--- src/rtl/bitstream_decoder_pkg.sv ---
`default_nettype none
// ============================================================================
//  Module      : bitstream_pkg
//  Description : Shared types and constants for the bitstream decoder
//                (FSM state encoding, default window length, width helper).
//  Revision    : 1.0 - initial release
// ============================================================================
package bitstream_pkg;

    // Decoder FSM states, explicitly 2 bits wide
    typedef enum logic [1:0] {
        IDLE  = 2'd0,
        ACCUM = 2'd1,
        HOLD  = 2'd2
    } state_t;

    // Weight stream length used by the network; default conversion window
    localparam int WEIGHT_LENGTH = 128;

    // Width needed to hold a count of 0..len inclusive
    function automatic int cnt_width(input int len);
        return $clog2(len + 1);
    endfunction

endpackage : bitstream_pkg
`default_nettype wire

--- src/rtl/bitstream_decoder_if.sv ---
`default_nettype none
// ============================================================================
//  Module      : bitstream_decoder_if
//  Description : Request/bitstream/result bundle between the bitstream
//                network side and the decoder. master = driver of start,
//                bitstreams and result_ready; slave = the decoder.
//  Revision    : 1.0 - initial release
// ============================================================================
interface bitstream_decoder_if #(
    parameter int CHANNELS = 1,
    parameter int CNT_W    = 8
);
    logic                      start;
    logic [CHANNELS-1:0]       bitstream_in;
    logic                      busy;
    logic                      result_valid;
    logic                      result_ready;
    logic [CHANNELS*CNT_W-1:0] result;

    modport master (
        output start,
        output bitstream_in,
        output result_ready,
        input  busy,
        input  result_valid,
        input  result
    );

    modport slave (
        input  start,
        input  bitstream_in,
        input  result_ready,
        output busy,
        output result_valid,
        output result
    );

endinterface : bitstream_decoder_if
`default_nettype wire

--- src/rtl/bitstream_decoder_counter.sv ---
`default_nettype none
// ============================================================================
//  Module      : bitstream_counter
//  Description : Single-channel ones counter. Clears on clear, adds one on
//                enable. count_next exposes the tally including the sample
//                presented this cycle so the final sample of a window can be
//                captured on the same edge that ends the window.
//  Revision    : 1.0 - initial release
// ============================================================================
module bitstream_counter #(
    parameter int CNT_W = 8
) (
    input  wire              clk,
    input  wire              n_rst,
    input  wire              clear,
    input  wire              enable,
    output logic [CNT_W-1:0] count_next
);

    logic [CNT_W-1:0] r_count;

    // Running tally plus the current sample
    always_comb begin
        count_next = r_count + {{(CNT_W-1){1'b0}}, enable};
    end

    // Tally register; the window length bounds it, so no wrap handling
    always_ff @(posedge clk or negedge n_rst) begin
        if (!n_rst) begin
            r_count <= '0;
        end else if (clear) begin
            r_count <= '0;
        end else begin
            r_count <= count_next;
        end
    end

endmodule : bitstream_counter
`default_nettype wire

--- src/rtl/bitstream_decoder.sv ---
`default_nettype none
// ============================================================================
//  Module      : bitstream_decoder
//  Description : Stochastic-to-binary converter. Counts ones on each channel
//                over WINDOW_LEN cycles, then holds the per-channel counts
//                behind a valid/ready handshake until consumed.
//  Revision    : 1.0 - initial release
// ============================================================================
module bitstream_decoder
    import bitstream_pkg::*;
#(
    parameter int CHANNELS   = 1,
    parameter int WINDOW_LEN = WEIGHT_LENGTH,
    parameter int CNT_W      = cnt_width(WINDOW_LEN)
) (
    input  wire                 clk,
    input  wire                 n_rst,
    bitstream_decoder_if.slave  bus
);

    localparam int             CYC_W  = $clog2(WINDOW_LEN);
    localparam logic [CYC_W-1:0] C_LAST = CYC_W'(WINDOW_LEN - 1);

    state_t                    r_state;
    state_t                    w_state_next;
    logic [CYC_W-1:0]          r_cycle;
    logic                      w_clear;
    logic                      w_load;
    logic                      w_last;
    logic [CHANNELS-1:0]       w_en;
    logic [CHANNELS*CNT_W-1:0] w_count_next;
    logic [CHANNELS*CNT_W-1:0] r_result;

    assign w_last = (r_cycle == C_LAST);

    // FSM state register
    always_ff @(posedge clk or negedge n_rst) begin
        if (!n_rst) begin
            r_state <= IDLE;
        end else begin
            r_state <= w_state_next;
        end
    end

    // Next state, counter clear and result load decode
    always_comb begin
        w_state_next = r_state;
        w_clear      = 1'b0;
        w_load       = 1'b0;
        case (r_state)
            IDLE: begin
                if (bus.start) begin
                    w_state_next = ACCUM;
                    w_clear      = 1'b1;
                end
            end
            ACCUM: begin
                // start is deliberately ignored here: no restart, no queueing
                if (w_last) begin
                    w_state_next = HOLD;
                    w_load       = 1'b1;
                end
            end
            HOLD: begin
                if (bus.result_ready) begin
                    if (bus.start) begin
                        // Back-to-back conversion without an idle bubble
                        w_state_next = ACCUM;
                        w_clear      = 1'b1;
                    end else begin
                        w_state_next = IDLE;
                    end
                end
            end
            default: begin
                w_state_next = IDLE;
            end
        endcase
    end

    // Cycle counter: index of the sample being taken within the window
    always_ff @(posedge clk or negedge n_rst) begin
        if (!n_rst) begin
            r_cycle <= '0;
        end else if (w_clear) begin
            r_cycle <= '0;
        end else if ((r_state == ACCUM) && !w_last) begin
            r_cycle <= r_cycle + 1'b1;
        end
    end

    // Gate samples with the state so an undriven bus outside ACCUM is inert
    always_comb begin
        w_en = {CHANNELS{r_state == ACCUM}} & bus.bitstream_in;
    end

    generate
        for (genvar k = 0; k < CHANNELS; k++) begin : g_channel
            bitstream_counter #(
                .CNT_W (CNT_W)
            ) u_counter (
                .clk        (clk),
                .n_rst      (n_rst),
                .clear      (w_clear),
                .enable     (w_en[k]),
                .count_next (w_count_next[k*CNT_W +: CNT_W])
            );
        end
    endgenerate

    // Result register: captures counts including the final sample
    always_ff @(posedge clk or negedge n_rst) begin
        if (!n_rst) begin
            r_result <= '0;
        end else if (w_load) begin
            r_result <= w_count_next;
        end
    end

    assign bus.busy         = (r_state == ACCUM);
    assign bus.result_valid = (r_state == HOLD);
    assign bus.result       = r_result;

endmodule : bitstream_decoder
`default_nettype wire
--- src/flat_wrapper.sv ---
// flat-port wrapper written by rule: the top's interface ports become plain ports
module bitstream_decoder_flat import bitstream_pkg::*;
#(
    parameter int CHANNELS   = 1,
    parameter int WINDOW_LEN = WEIGHT_LENGTH,
    parameter int CNT_W      = cnt_width(WINDOW_LEN)
)
  (clk, n_rst, bus_start, bus_bitstream_in, bus_result_ready, bus_busy, bus_result_valid, bus_result);
  bitstream_decoder_if #(.CHANNELS(CHANNELS), .CNT_W(CNT_W)) bus_i ();
  input  wire clk;
  input  wire n_rst;
  input wire logic [$bits(bus_i.start)-1:0] bus_start;
  input wire logic [$bits(bus_i.bitstream_in)-1:0] bus_bitstream_in;
  input wire logic [$bits(bus_i.result_ready)-1:0] bus_result_ready;
  output wire logic [$bits(bus_i.busy)-1:0] bus_busy;
  output wire logic [$bits(bus_i.result_valid)-1:0] bus_result_valid;
  output wire logic [$bits(bus_i.result)-1:0] bus_result;
  assign bus_i.start = bus_start;
  assign bus_i.bitstream_in = bus_bitstream_in;
  assign bus_i.result_ready = bus_result_ready;
  assign bus_busy = bus_i.busy;
  assign bus_result_valid = bus_i.result_valid;
  assign bus_result = bus_i.result;
  bitstream_decoder #(.CHANNELS(CHANNELS), .WINDOW_LEN(WINDOW_LEN), .CNT_W(CNT_W)) u_core (.clk(clk), .n_rst(n_rst), .bus(bus_i));
endmodule
--- config.mk ---
export PLATFORM = asap7
export DESIGN_NAME = bitstream_decoder_flat
export DESIGN_NICKNAME = d
export VERILOG_FILES = /design/src/rtl/bitstream_decoder_pkg.sv /design/src/rtl/bitstream_decoder_if.sv /design/src/rtl/bitstream_decoder_counter.sv /design/src/rtl/bitstream_decoder.sv /design/src/flat_wrapper.sv
export SDC_FILE = /design/constraint.sdc
export NUM_CORES = 1
export LEC_CHECK = 0
export ABC_CLOCK_PERIOD_IN_PS = 255
export BUFFER_PORTS_ARGS = -buffer_cell BUFx3_ASAP7_75t_R
export CAP_MARGIN = 0
export CORE_ASPECT_RATIO = 1.2
export CORE_MARGIN = 1.5
export CORE_UTILIZATION = 52
export CORNER = TC
export CTS_CLUSTER_SIZE = 28
export DETAILED_ROUTE_END_ITERATION = 10
export PLACE_DENSITY_LB_ADDON = 0.12
export SETUP_SLACK_MARGIN = 50.0
export SLEW_MARGIN = 15
export SYNTH_ARGS = -nofsm -noshare
export SYNTH_HDL_FRONTEND = slang
export SYNTH_HIERARCHICAL = 1
export SYNTH_MINIMUM_KEEP_SIZE = 0
export SYNTH_SLANG_ARGS = --single-unit
--- constraint.sdc ---
# times in ps, capacitances in fF
create_clock -name clk -period 255 [get_ports clk]
set_input_delay 51 -clock clk [delete_from_list [all_inputs] [get_ports clk]]
set_output_delay 51 -clock clk [all_outputs]
set_load 2 [all_outputs]
Word-level counts from Yosys, hierarchy flattened. Index checks and enable logic that the tools add are counted.

Reductions and logical operators: 5. Bitwise gates (word level): 1. Multiplexer cells: 13. Add/sub/neg operators: 2. Equal/unequal tests: 6.

Operators with widths (number): 7-bit two-way mux (2); 8-bit by 1-bit adder with 8-bit output (1); 8-bit two-way mux (1); 7-bit by 1-bit adder with 7-bit output (second input constant) (1); 7-bit equality test (second input constant) (1); 2-bit two-way mux (3); 2-bit case mux with 3 select lines (1); 1-bit two-way mux (5); 2-bit inequality test (second input constant) (2); 3-bit AND reduction (1); 2-bit by 1-bit equality test with 1-bit output (second input constant) (1); 2-bit equality test (second input constant) (1); 2-bit logical NOT (1); 2-bit by 1-bit inequality test with 1-bit output (second input constant) (1); 1-bit case mux with 2 select lines (1); 2-bit nonzero test (1); 1-bit AND (1); 1-bit logical AND (1); 1-bit logical NOT (1).

Register bits: 25. Word-level logic and storage cells: 31. Output and inout bits: 10.

Longest topological paths before layout. Gate-level depths: netlist of the first run.

Depth in word-level cells: 5. Gate-level depth with buffers: 7. Depth with buffers taken out: 7.

By module. The synthesis of the first run kept the hierarchy.

By module, submodules not included: bitstream_decoder (cells each 87, times used 1, area an instance 12.670 um^2, seq. area each 6.444 um^2); bitstream_counter (cells each 37, times used 1, area an instance 6.167 um^2, seq. area each 3.033 um^2).

Least setup slack after synthesis of the first run. Ideal clock, no wire load.

Path kind: register to register. Start point: register u_core.r_cycle[1]. End point: register u_core.r_result[5], in the netlist u_core/bus.result[5]. Setup time: 18.8 ps. Stages on the path, launching flop included: 7. Arrival time: 251.1 ps. Slack: -14.9 ps. Buffers on the path: 2. Cells stage by stage: DFFASRHQNx1 -> OR4x1 -> OR5x1 -> BUFx6f -> BUFx12f -> NAND2x2 -> OA21x2.

Longest elaborated chain between the ends: 3.

Ends and longest elaborated chain: from (decl) (line bitstream_decoder.sv:26) `logic [CYC_W-1:0] r_cycle;`; from (signal assigned) (line bitstream_decoder.sv:88) `r_cycle <= r_cycle + 1'b1;`; 7-bit equality test (line bitstream_decoder.sv:34) `assign w_last = (r_cycle == C_LAST);`; 1-bit two-way mux (line bitstream_decoder.sv:59) `if (w_last) begin`; 1-bit two-way mux (line bitstream_decoder.sv:50) `case (r_state)`; to (signal assigned) (line bitstream_decoder.sv:116) `r_result <= w_count_next;`; to (decl) (line bitstream_decoder.sv:32) `logic [CHANNELS*CNT_W-1:0] r_result;`.

Every way passes these cells. A chain may end at the register's enable or synchronous reset.

Worst setup path in the final report of the first run.
Start point: register u_core.r_cycle[3]. End point: register u_core.r_result[2], in the netlist u_core/bus.result[2].

Same word-level chain as after synthesis.

==> results of run 1 <==
-- layer usage --
layer	vias up	routed length, um	track usage [%]
M2	793	117	10.8
M7	-	0	0
M3	58	203	13.1
M6	0	0	0
M4	16	20	1.14
M1	545	-	-
M5	0	13	2.12
-- cell usage after synthesis (3+ instances only) --
cell / number
OR4x1: 5
OAI21x1: 5
OA21x2: 10
OR5x1: 3
OA211x2: 3
INVx1: 18
DFFASRHQNx1: 25
XOR2x2: 5
AND3x1: 5
AND2x2: 7
AOI21x1: 3
OR3x1: 5
OR2x2: 6
NAND2x1: 10
-- timing repair --
| action | in CTS | in global routing |
|---|---|---|
| endpoints found under the hold margin | 18 | 0 |
| setup endpoints to repair | 34 | 35 |
| gates cloned | 1 | 0 |
| hold buffers | 1 | 0 |
| gates resized for setup | 11 | 4 |
| setup buffers | 21 | 6 |
| pin swaps | 11 | 3 |
-- final cells by class --
| cell class | count | area share [%] |
|---|---|---|
| well taps | 46 | 4.96 |
| clock buffers | 4 | 1.56 |
| repair buffers | 56 | 19.6 |
| flip-flops and latches | 25 | 35.0 |
| inverters | 19 | 3.67 |
| multi-input cells | 76 | 31.2 |
| tie cells | 25 | 4.04 |
-- how the worst min path moves through the flow --
| stage | endpoint | cells past startpoint | slack (ps) |
|---|---|---|---|
| 2_1_floorplan | u_core/bus.result[0] | 0 | 30 |
| 3_3_place_gp | u_core/bus.result[7] | 1 | 61 |
| 3_5_place_dp | u_core/bus.result[7] | 1 | 62 |
| 4_1_cts | u_core/r_state[1] | 3 | 14 |
| 5_1_grt | u_core/bus.result[7] | 2 | 11 |
| 6_report | u_core/bus.result[7] | 2 | 11 |
-- layout by cell type, fill, tap and decap left out, drive strengths merged --
| cell type | count |
|---|---|
| AO21 | 2 |
| NAND2 | 11 |
| AOI21 | 3 |
| OA21 | 10 |
| XNOR2 | 1 |
| DFFASRHQN | 25 |
| OA211 | 3 |
| OR5 | 3 |
| TIEHI | 25 |
| OR2 | 6 |
| INV | 19 |
| OR3 | 5 |
| AOI211 | 1 |
| OAI21 | 5 |
| AND2 | 9 |
| BUF | 60 |
| XOR2 | 5 |
| AND3 | 6 |
| OR4 | 6 |
-- cells by family (layout without fill, tap and decap cells) --
| kind of cell | Yosys count | after routing |
|---|---|---|
| AO/OA/AOI/OAI | 24 | 24 |
| flip-flops | 25 | 25 |
| XOR/XNOR | 6 | 6 |
| buffers and inverters | 21 | 79 |
| other | 2 | 25 |
| AND/OR/NAND/NOR | 46 | 46 |
-- registers in the layout, summed over array words and instances (netlist names) --
signal / cells
u_core/bus.result: 8
u_core/g_channel.u_counter/r_count: 8
u_core/r_cycle: 7
u_core/r_state: 2
-- critical path, delay by kind of cell, from the launching register on --
family,cells,cell delay [ps]
simple gates,3,117
flops,1,70
buf+inv,1,28
compound gates,1,23
-- report_power, final --
group,leakage (uW),total [uW],switching (uW),internal [uW]
Combinational,0.0210,183,76.7,106
Sequential,0.00389,148,23.2,125
Clock,0.000512,64.0,35.4,28.6
-- metrics by stage --
step                      area (um2)  std cells  hold WS (ps)  TNS, ps
after floorplan                 20.1        147          29.8    -30.5
after global placement          23.5        218          61.4        0
after detailed placement        23.5        218          61.8        0
after CTS                       26.3        245          13.9        0
after global routing            27.0        251          10.8    -9.61
final                           27.0        251          11.1        0
==> metrics, run 1 <==
RSZ-0062 raised after global routing yes; sequential area share after synthesis 50.3%; TritonCTS buffer count 3; largest net degree at the start of global routing 26; xor/xnor share of the synthesized area 5.11%; f_max 3970 MHz; Clock Latency Late Sink 50 ps; Yosys cell types 25; Area growth, synth to finish 43.6%; CORE AREA 33.9 um2; main combinational cell family by area after synthesis simple AND/OR/NAND/NOR gates; R2R depth 5; Critical R2R Capture u_core/bus.result[2]; Final Hold Viols 0; CTS tree done; clock root buffer master BUFx2; CP max stage delay 70 ps; Slew headroom 74.3%; Setup CP Type reg -> reg; Critical Path End u_core/bus.result[2]; Horiz. Die Dim 8.49 um; CTS max path bufs 2; Port Buf Inserts 14; Slowest-stage cell, CP DFFASRHQNx1; dpl ws 3.54 ps; Req. time, crit path 295 ps; Routed WL per cell 1.41 um; DR DRC count 0; Mapped Area 18.8 um2; NumNets Final 211; cell chain of the critical path OR4x1, OR5x1, BUFx6f, NAND2x1, OA21x2; share of flip-flops with an asynchronous set or reset 100%; Seq. cell area 9.48 um2; Die Y 9.59 um; multi-input combinational cell area 8.43 um2; syn avg cell area 0.152 um2; share of cells above drive strength 1 52.2%; Synth area leader DFFASRHQNx1; hpwl dp 240 um; htree depth 1; r2r setup slk 3 ps; Final Worst Setup Slack 3.04 ps; Finished Core Util 79.9%; row count 23; RR Startpoint u_core/r_cycle[3]; post-synthesis cell count 124; total power 395 uW; fill cell count 185; FF+latch count, synth 25; Yosys warning count 34; max-cap violations 0; Clock transition at path regs 42 ps; vias in the first global route 1346; top post-synthesis cells by area DFFASRHQNx1 50%, OA21x2 5.4%, NAND2x1 4.6%; start point of the critical path u_core/r_cycle[3]; PwrDens 14600 mW/mm2; dominant synthesized flop cell DFFASRHQNx1; Final Critical Period 252 ps; starting density of the core 55.6%; skew final 4.52 ps; Hold Crit Class in -> async; via count 1412; drt first pass iters 2; post-synthesis compound-gate area fraction 14.1%; # diodes 0; post-synthesis simple-gate area fraction 23.4%; adder-cell share of the synthesized area 0%; WP data arrival 292 ps; P_leak 0.0254 uW; routed vias/inst 5.63; post-synth top area share 50.3%; Final Setup Violations 0; Worst Max-Slew Pin Slew 82.3 ps; Final period util 98.8%; GP Congestion 0.506; worst-path fanout max 8; global route overflow 0; Setup crit start kind flop; GRT Total Usage 5.65%; max-slew violation count 0; final WL 355 um; die area 81.5 um2; total I/O pin count 15; outcome complete, no violations; Worst setup EP type flop; first-pass GRT wire length 586 um; Clock Sinks 25; Peak VDD IR 0.00924 V; antenna-violating nets left 0; initial detailed-routing violation count 13
Power figures use the tool's default switching activity.
==> inputs of run 2 (changes only) <==
--- a/config.mk
+++ b/config.mk
@@ -7,3 +7,3 @@
 export LEC_CHECK = 0
-export ABC_CLOCK_PERIOD_IN_PS = 255
+export ABC_CLOCK_PERIOD_IN_PS = 210
 export BUFFER_PORTS_ARGS = -buffer_cell BUFx3_ASAP7_75t_R
@@ -16,2 +16,3 @@
 export DETAILED_ROUTE_END_ITERATION = 10
+export HOLD_SLACK_MARGIN = 2.0
 export PLACE_DENSITY_LB_ADDON = 0.12
==> constraint.sdc (replaced) <==
# times in ps, capacitances in fF
create_clock -name clk -period 210 [get_ports clk]
set_input_delay 0 -clock clk [delete_from_list [all_inputs] [get_ports clk]]
set_output_delay 0 -clock clk [all_outputs]
set_load 2 [all_outputs]
==> run 2 against run 1 <==
Against the previous run:
- the flow now finishes with violations (setup timing)
- sequential cell count unchanged
- first-iteration DRC count is 46% higher
- clock skew grew 0.070 ps
- power increased by 32%
- core utilization grew 4.2 points
- maximum frequency rose by 1.0%
- clock-buffer cell count is the same
- setup slack got worse by 42 ps
- largest cell class unchanged
- highest routed layer unchanged
- via count rose by 5.9%
- routed wire length grew 9.9%
- non-clock buffer count up 16
- sequential power grew 17%
==> metrics, run 2 (synthesized netlist as in run 1, its figures left out) <==
hpwl dp 262 um (was 240 um); WP buf/inv 3 (was 1); worst-path fanout max 4 (was 8); CORE AREA 33.9 um2 (unchanged); via count 1495 (was 1412); final WL 390 um (was 355 um); TritonCTS buffer count 3 (unchanged); CP max stage delay 73 ps (was 70 ps); GP Congestion 0.515 (was 0.506); htree depth 1 (unchanged); Fin Setup TNS -675 ps (was 0 ps); Horiz. Die Dim 8.49 um (unchanged); commonest non-fill, non-tap cell in the layout BUFx3 (unchanged); Clock transition at path regs 43 ps (was 42 ps); Critical R2R Capture u_core/bus.result[2] (unchanged); most frequent cells in the layout 56 x BUFx3, 25 x DFFASRHQNx1, 25 x TIEHIx1 (was 48 x BUFx3, 25 x DFFASRHQNx1, 25 x TIEHIx1); Final Critical Period 249 ps (was 252 ps); NumNets Final 227 (was 211); failing checks setup timing; R2R depth 7 (was 5); die area 81.5 um2 (unchanged); CP delay by family, top flip-flops (was simple AND/OR/NAND/NOR gates); total I/O pin count 15 (unchanged); outcome finished with violations (was complete, no violations); largest net degree at the start of global routing 26 (unchanged); Req. time, crit path 246 ps (was 295 ps); finished layout cell area 28.5 um2 (was 27.0 um2); vias in the first global route 1408 (was 1346); Worst Max-Slew Pin Slew 107 ps (was 82.3 ps); share of cells above drive strength 1 57.0% (was 52.2%); routed vias/inst 5.60 (was 5.63); Routed WL per cell 1.46 um (was 1.41 um); Area growth, synth to finish 51.2% (was 43.6%); Hold Slack 3.49 ps (was 11.1 ps); Hold Crit Class in -> async (unchanged); global route overflow 0 (unchanged); Peak VDD IR 0.0112 V (was 0.00924 V); Die Y 9.59 um (unchanged); Final period util 119% (was 98.8%); dpl ws -40.4 ps (was 3.54 ps); Clock Latency Late Sink 51 ps (was 50 ps); Final Setup Violations 25 (was 0); RR Startpoint u_core/r_state[0] (was u_core/r_cycle[3]); clock root buffer master BUFx2 (unchanged); GRT Total Usage 5.76% (was 5.65%); Finished Core Util 84.1% (was 79.9%); r2r setup slk -39 ps (was 3 ps); f_max 4010 MHz (was 3970 MHz); antenna-violating nets left 0 (unchanged); placed cell area 24.8 um2 (was 23.5 um2); fill cell count 145 (was 185); PwrDens 18300 mW/mm2 (was 14600 mW/mm2); drt first pass iters 3 (was 2); WP data arrival 286 ps (was 292 ps); max-cap violations 0 (unchanged); Slew headroom 66.7% (was 74.3%); max-slew violation count 0 (unchanged); Setup CP Type reg -> reg (unchanged); # diodes 0 (unchanged); skew final 4.59 ps (was 4.52 ps); Worst setup EP type flop (unchanged); Clock Sinks 25 (unchanged); P_leak 0.0272 uW (was 0.0254 uW); Setup crit start kind flop (unchanged); first-pass GRT wire length 593 um (was 586 um); CTS tree done (unchanged); Final Hold Viols 0 (unchanged); CTS max path bufs 2 (unchanged); starting density of the core 55.6% (unchanged); Port Buf Inserts 14 (unchanged); Final Worst Setup Slack -39.4 ps (was 3.04 ps); cell chain of the critical path INVx2, AND3x4, INVx4, BUFx6f, OR3x1, XOR2x2, OA21x2 (was OR4x1, OR5x1, BUFx6f, NAND2x1, OA21x2); row count 23 (unchanged); initial detailed-routing violation count 19 (was 13); RSZ-0062 raised after global routing yes (unchanged); DR DRC count 0 (unchanged); Slowest-stage cell, CP DFFASRHQNx1 (unchanged)
-- run 2: layout make-up --
cell class,instances,area [um2],share of cell area [%]
clock buffer,4,0.423,1.48
sequential,25,9.48,33.3
tap,46,1.34,4.71
multi-input combinational,76,8.49,29.8
tie,25,1.09,3.84
inverter,19,1.01,3.53
timing repair buffer,72,6.65,23.3
-- run 2: how the worst max path moves through the flow --
stage / slack (ps) / cells after the start / start / end
after detailed placement: -40 / 6 / u_core/r_state[0] / u_core/bus.result[6]
after global routing: -45 / 5 / u_core/r_cycle[3] / u_core/bus.result[6]
after floorplan: -60 / 6 / u_core/r_cycle[1] / u_core/bus.result[5]
after global placement: -36 / 6 / u_core/r_state[0] / u_core/bus.result[6]
final: -39 / 7 / u_core/r_state[0] / u_core/bus.result[2]
after CTS: -42 / 5 / u_core/r_cycle[3] / u_core/bus.result[0]
-- run 2: what timing repair did --
item                                   in CTS  in global routing
endpoints found under the hold margin      26                  2
cloned                                      0                  1
resized for setup                          12                  4
pin swaps                                  15                 12
setup buffers                              12                 10
hold buffers                                6                  1
setup endpoints to repair                  28                 34
-- run 2: metrics by stage --
| stage | total power (uW) | instances |
|---|---|---|
| final | 520 | 267 |
| after global routing | 534 | 267 |
| after CTS | 505 | 255 |
| after detailed placement | 404 | 233 |
| after global placement | 400 | 233 |
| after floorplan | 318 | 147 |
-- run 2: report_power, final --
group,internal [uW],switching (uW)
combinational,160,109
sequential,152,21.9
clock,34.8,42.9
total,347,173
-- run 2: tightest hold or removal path, stage by stage --
cell and delay (ps):
BUFx2 13, BUFx2 16, BUFx3 15, BUFx2 53
-- run 2: routing by layer --
layer / global-route usage (%) / vias to the layer above / wire length (um)
M3: 14.0 / 72 / 239
M1: - / 577 / -
M7: 0 / - / 0
M4: 1.09 / 13 / 20
M2: 10.5 / 833 / 121
M5: 1.81 / 0 / 8
M6: 0 / 0 / 0
==> inputs of run 3 (changes only) <==
- CTS_BUF_LIST: not set -> BUFx4_ASAP7_75t_R BUFx8_ASAP7_75t_R BUFx16f_ASAP7_75t_R
- GPL_ROUTABILITY_DRIVEN: not set -> 0
- HOLD_SLACK_MARGIN: 2.0 -> 10.0
==> run 3 against run 2 <==
Against the previous run:
- the flow still finishes with violations (setup timing)
- clock power fell by 9.5%
- sequential share of layout area did not move
- global-route usage rose by 0.19 points
- critical path type unchanged
==> metrics, run 3 (synthesized netlist as in run 1, its figures left out) <==
first-pass GRT wire length 613 um (was 593 um); Hold Path Depth 6; Horiz. Die Dim 8.49 um (unchanged); clock root buffer master BUFx4 (was BUFx2); largest net degree at the start of global routing 26 (unchanged); outcome finished with violations (unchanged); htree depth 1 (unchanged); Finished Core Util 84.1% (unchanged); WP data arrival 290 ps (was 286 ps); RR Startpoint u_core/r_state[0] (unchanged); drt first pass iters 4 (was 3); Setup crit start kind flop (unchanged); Clk pwr share 13.7% (was 14.9%); Clock Latency Late Sink 54 ps (was 51 ps); r2r setup slk -41 ps (was -39 ps); R2R depth 7 (unchanged); Area growth, synth to finish 51.2% (unchanged); commonest non-fill, non-tap cell in the layout BUFx3 (unchanged); NumNets Final 227 (unchanged); Die Y 9.59 um (unchanged); PwrDens 18000 mW/mm2 (was 18300 mW/mm2); Critical R2R Capture u_core/bus.result[2] (unchanged); total I/O pin count 15 (unchanged); starting density of the core 55.6% (unchanged); failing checks setup timing (unchanged); hold_sp bus_result_ready; CTS tree done (unchanged); Slew headroom 66.3% (was 66.7%); Final Worst Setup Slack -41.0 ps (was -39.4 ps); initial detailed-routing violation count 45 (was 19); Clock transition at path regs 26 ps (was 43 ps); share of cells above drive strength 1 56.1% (was 57.0%); via count 1502 (was 1495); Final Critical Period 251 ps (was 249 ps); Pint 337 uW (was 347 uW); # diodes 0 (unchanged); Final period util 120% (was 119%); max-slew violation count 0 (unchanged); logic gate share of total power 52.1% (was 51.7%); Final Hold Viols 0 (unchanged); hpwl dp 262 um (unchanged); Hold EP u_core/r_state[1]; vias in the first global route 1426 (was 1408); max-cap violations 0 (unchanged); Seq. cell area 9.48 um2 (unchanged); most frequent cells in the layout 54 x BUFx3, 25 x DFFASRHQNx1, 25 x TIEHIx1 (was 56 x BUFx3, 25 x DFFASRHQNx1, 25 x TIEHIx1); die area 81.5 um2 (unchanged); antenna-violating nets left 0 (unchanged); Port Buf Inserts 14 (unchanged); Worst Max-Slew Pin Slew 108 ps (was 107 ps); RSZ-0062 raised after global routing yes (unchanged); skew final 2.60 ps (was 4.59 ps); Clock Sinks 25 (unchanged); net load switching power 174 uW (was 173 uW); row count 23 (unchanged); final WL 402 um (was 390 um); Req. time, crit path 249 ps (was 246 ps); global route overflow 0 (unchanged); DR DRC count 0 (unchanged); P_leak 0.0276 uW (was 0.0272 uW); GRT Total Usage 5.95% (was 5.76%); Routed WL per cell 1.51 um (was 1.46 um); sw frac 34.1% (was 33.3%); dpl ws -40.4 ps (unchanged); routed vias/inst 5.63 (was 5.60); Fin Setup TNS -738 ps (was -675 ps); fill cell count 155 (was 145); Setup CP Type reg -> reg (unchanged); worst-path fanout max 4 (unchanged); Peak VDD IR 0.0118 V (was 0.0112 V); CORE AREA 33.9 um2 (unchanged); Flop pwr share 34.1% (was 33.4%); Final Setup Violations 26 (was 25); CTS max path bufs 2 (unchanged); f_max 3980 MHz (was 4010 MHz); Worst setup EP type flop (unchanged); multi-input combinational cell area 8.43 um2 (was 8.49 um2); TritonCTS buffer count 3 (unchanged); Hold Crit Class in -> reg (was in -> async)
## run 3: cell types whose count changed in the layout (fill, tap and decap cells not counted), sizes merged
cell / change
BUF: -1
INV: +1
## run 3: how the worst max path moves through the flow
stage,depth (start not counted),end,start
4_1_cts,5,u_core/bus.result[0],u_core/r_cycle[3]
3_5_place_dp,6,u_core/bus.result[6],u_core/r_state[0]
2_1_floorplan,6,u_core/bus.result[5],u_core/r_cycle[1]
6_report,7,u_core/bus.result[2],u_core/r_state[0]
3_3_place_gp,6,u_core/bus.result[6],u_core/r_state[0]
5_1_grt,7,u_core/bus.result[2],u_core/r_state[0]
## run 3: area by class of cell
| type | count | share of cell area [%] |
|---|---|---|
| Sequential cell | 25 | 33.3 |
| Tie cell | 25 | 3.84 |
| Tap cell | 46 | 4.71 |
| Timing Repair Buffer | 72 | 23.8 |
| Clock inverter | 1 | 0.205 |
| Clock buffer | 3 | 1.08 |
| Multi-Input combinational cell | 76 | 29.6 |
| Inverter | 19 | 3.53 |
## run 3: layer usage
layer  global-route usage [%]  wire, um  up-vias
M4                       1.46        34       16
M5                       1.55         8        0
M2                       10.6       122      806
M1                          -         -      577
M7                          0         0        -
M6                          0         0        0
M3                       14.7       235      103
## run 3: worst max-delay path, cell delays in order, from the launching register on
cell,delay [ps]
DFFASRHQNx1,70
INVx2,15
AND3x4,31
INVx4,9
BUFx6f,17
OR3x1,32
XOR2x2,37
OA21x2,21
## run 3: through the flow
stage / hold slack, ps / instance area (um2) / cells / total power, uW
3_3_place_gp: 10.2 / 24.8 / 233 / 400
3_5_place_dp: 10.4 / 24.8 / 233 / 404
6_report: 18.5 / 28.5 / 267 / 512
4_1_cts: 12.9 / 27.6 / 259 / 503
5_1_grt: 19.2 / 28.5 / 267 / 526
2_1_floorplan: -21.2 / 20.1 / 147 / 318
## run 3: power groups by stage
stage	registers [uW]	logic, uW	clock network, uW
3_5_place_dp	177	227	0
6_report	175	267	70.2
2_1_floorplan	194	125	0
3_3_place_gp	177	223	0
4_1_cts	174	259	70.2
5_1_grt	176	276	73.9
## run 3: repair_timing
action	CTS	global route
gates resized for setup	13	3
endpoints found under the hold margin	34	0
hold buffers	8	0
setup buffers	14	7
pin swaps	16	9
cloned	0	1
setup endpoints to repair	28	32
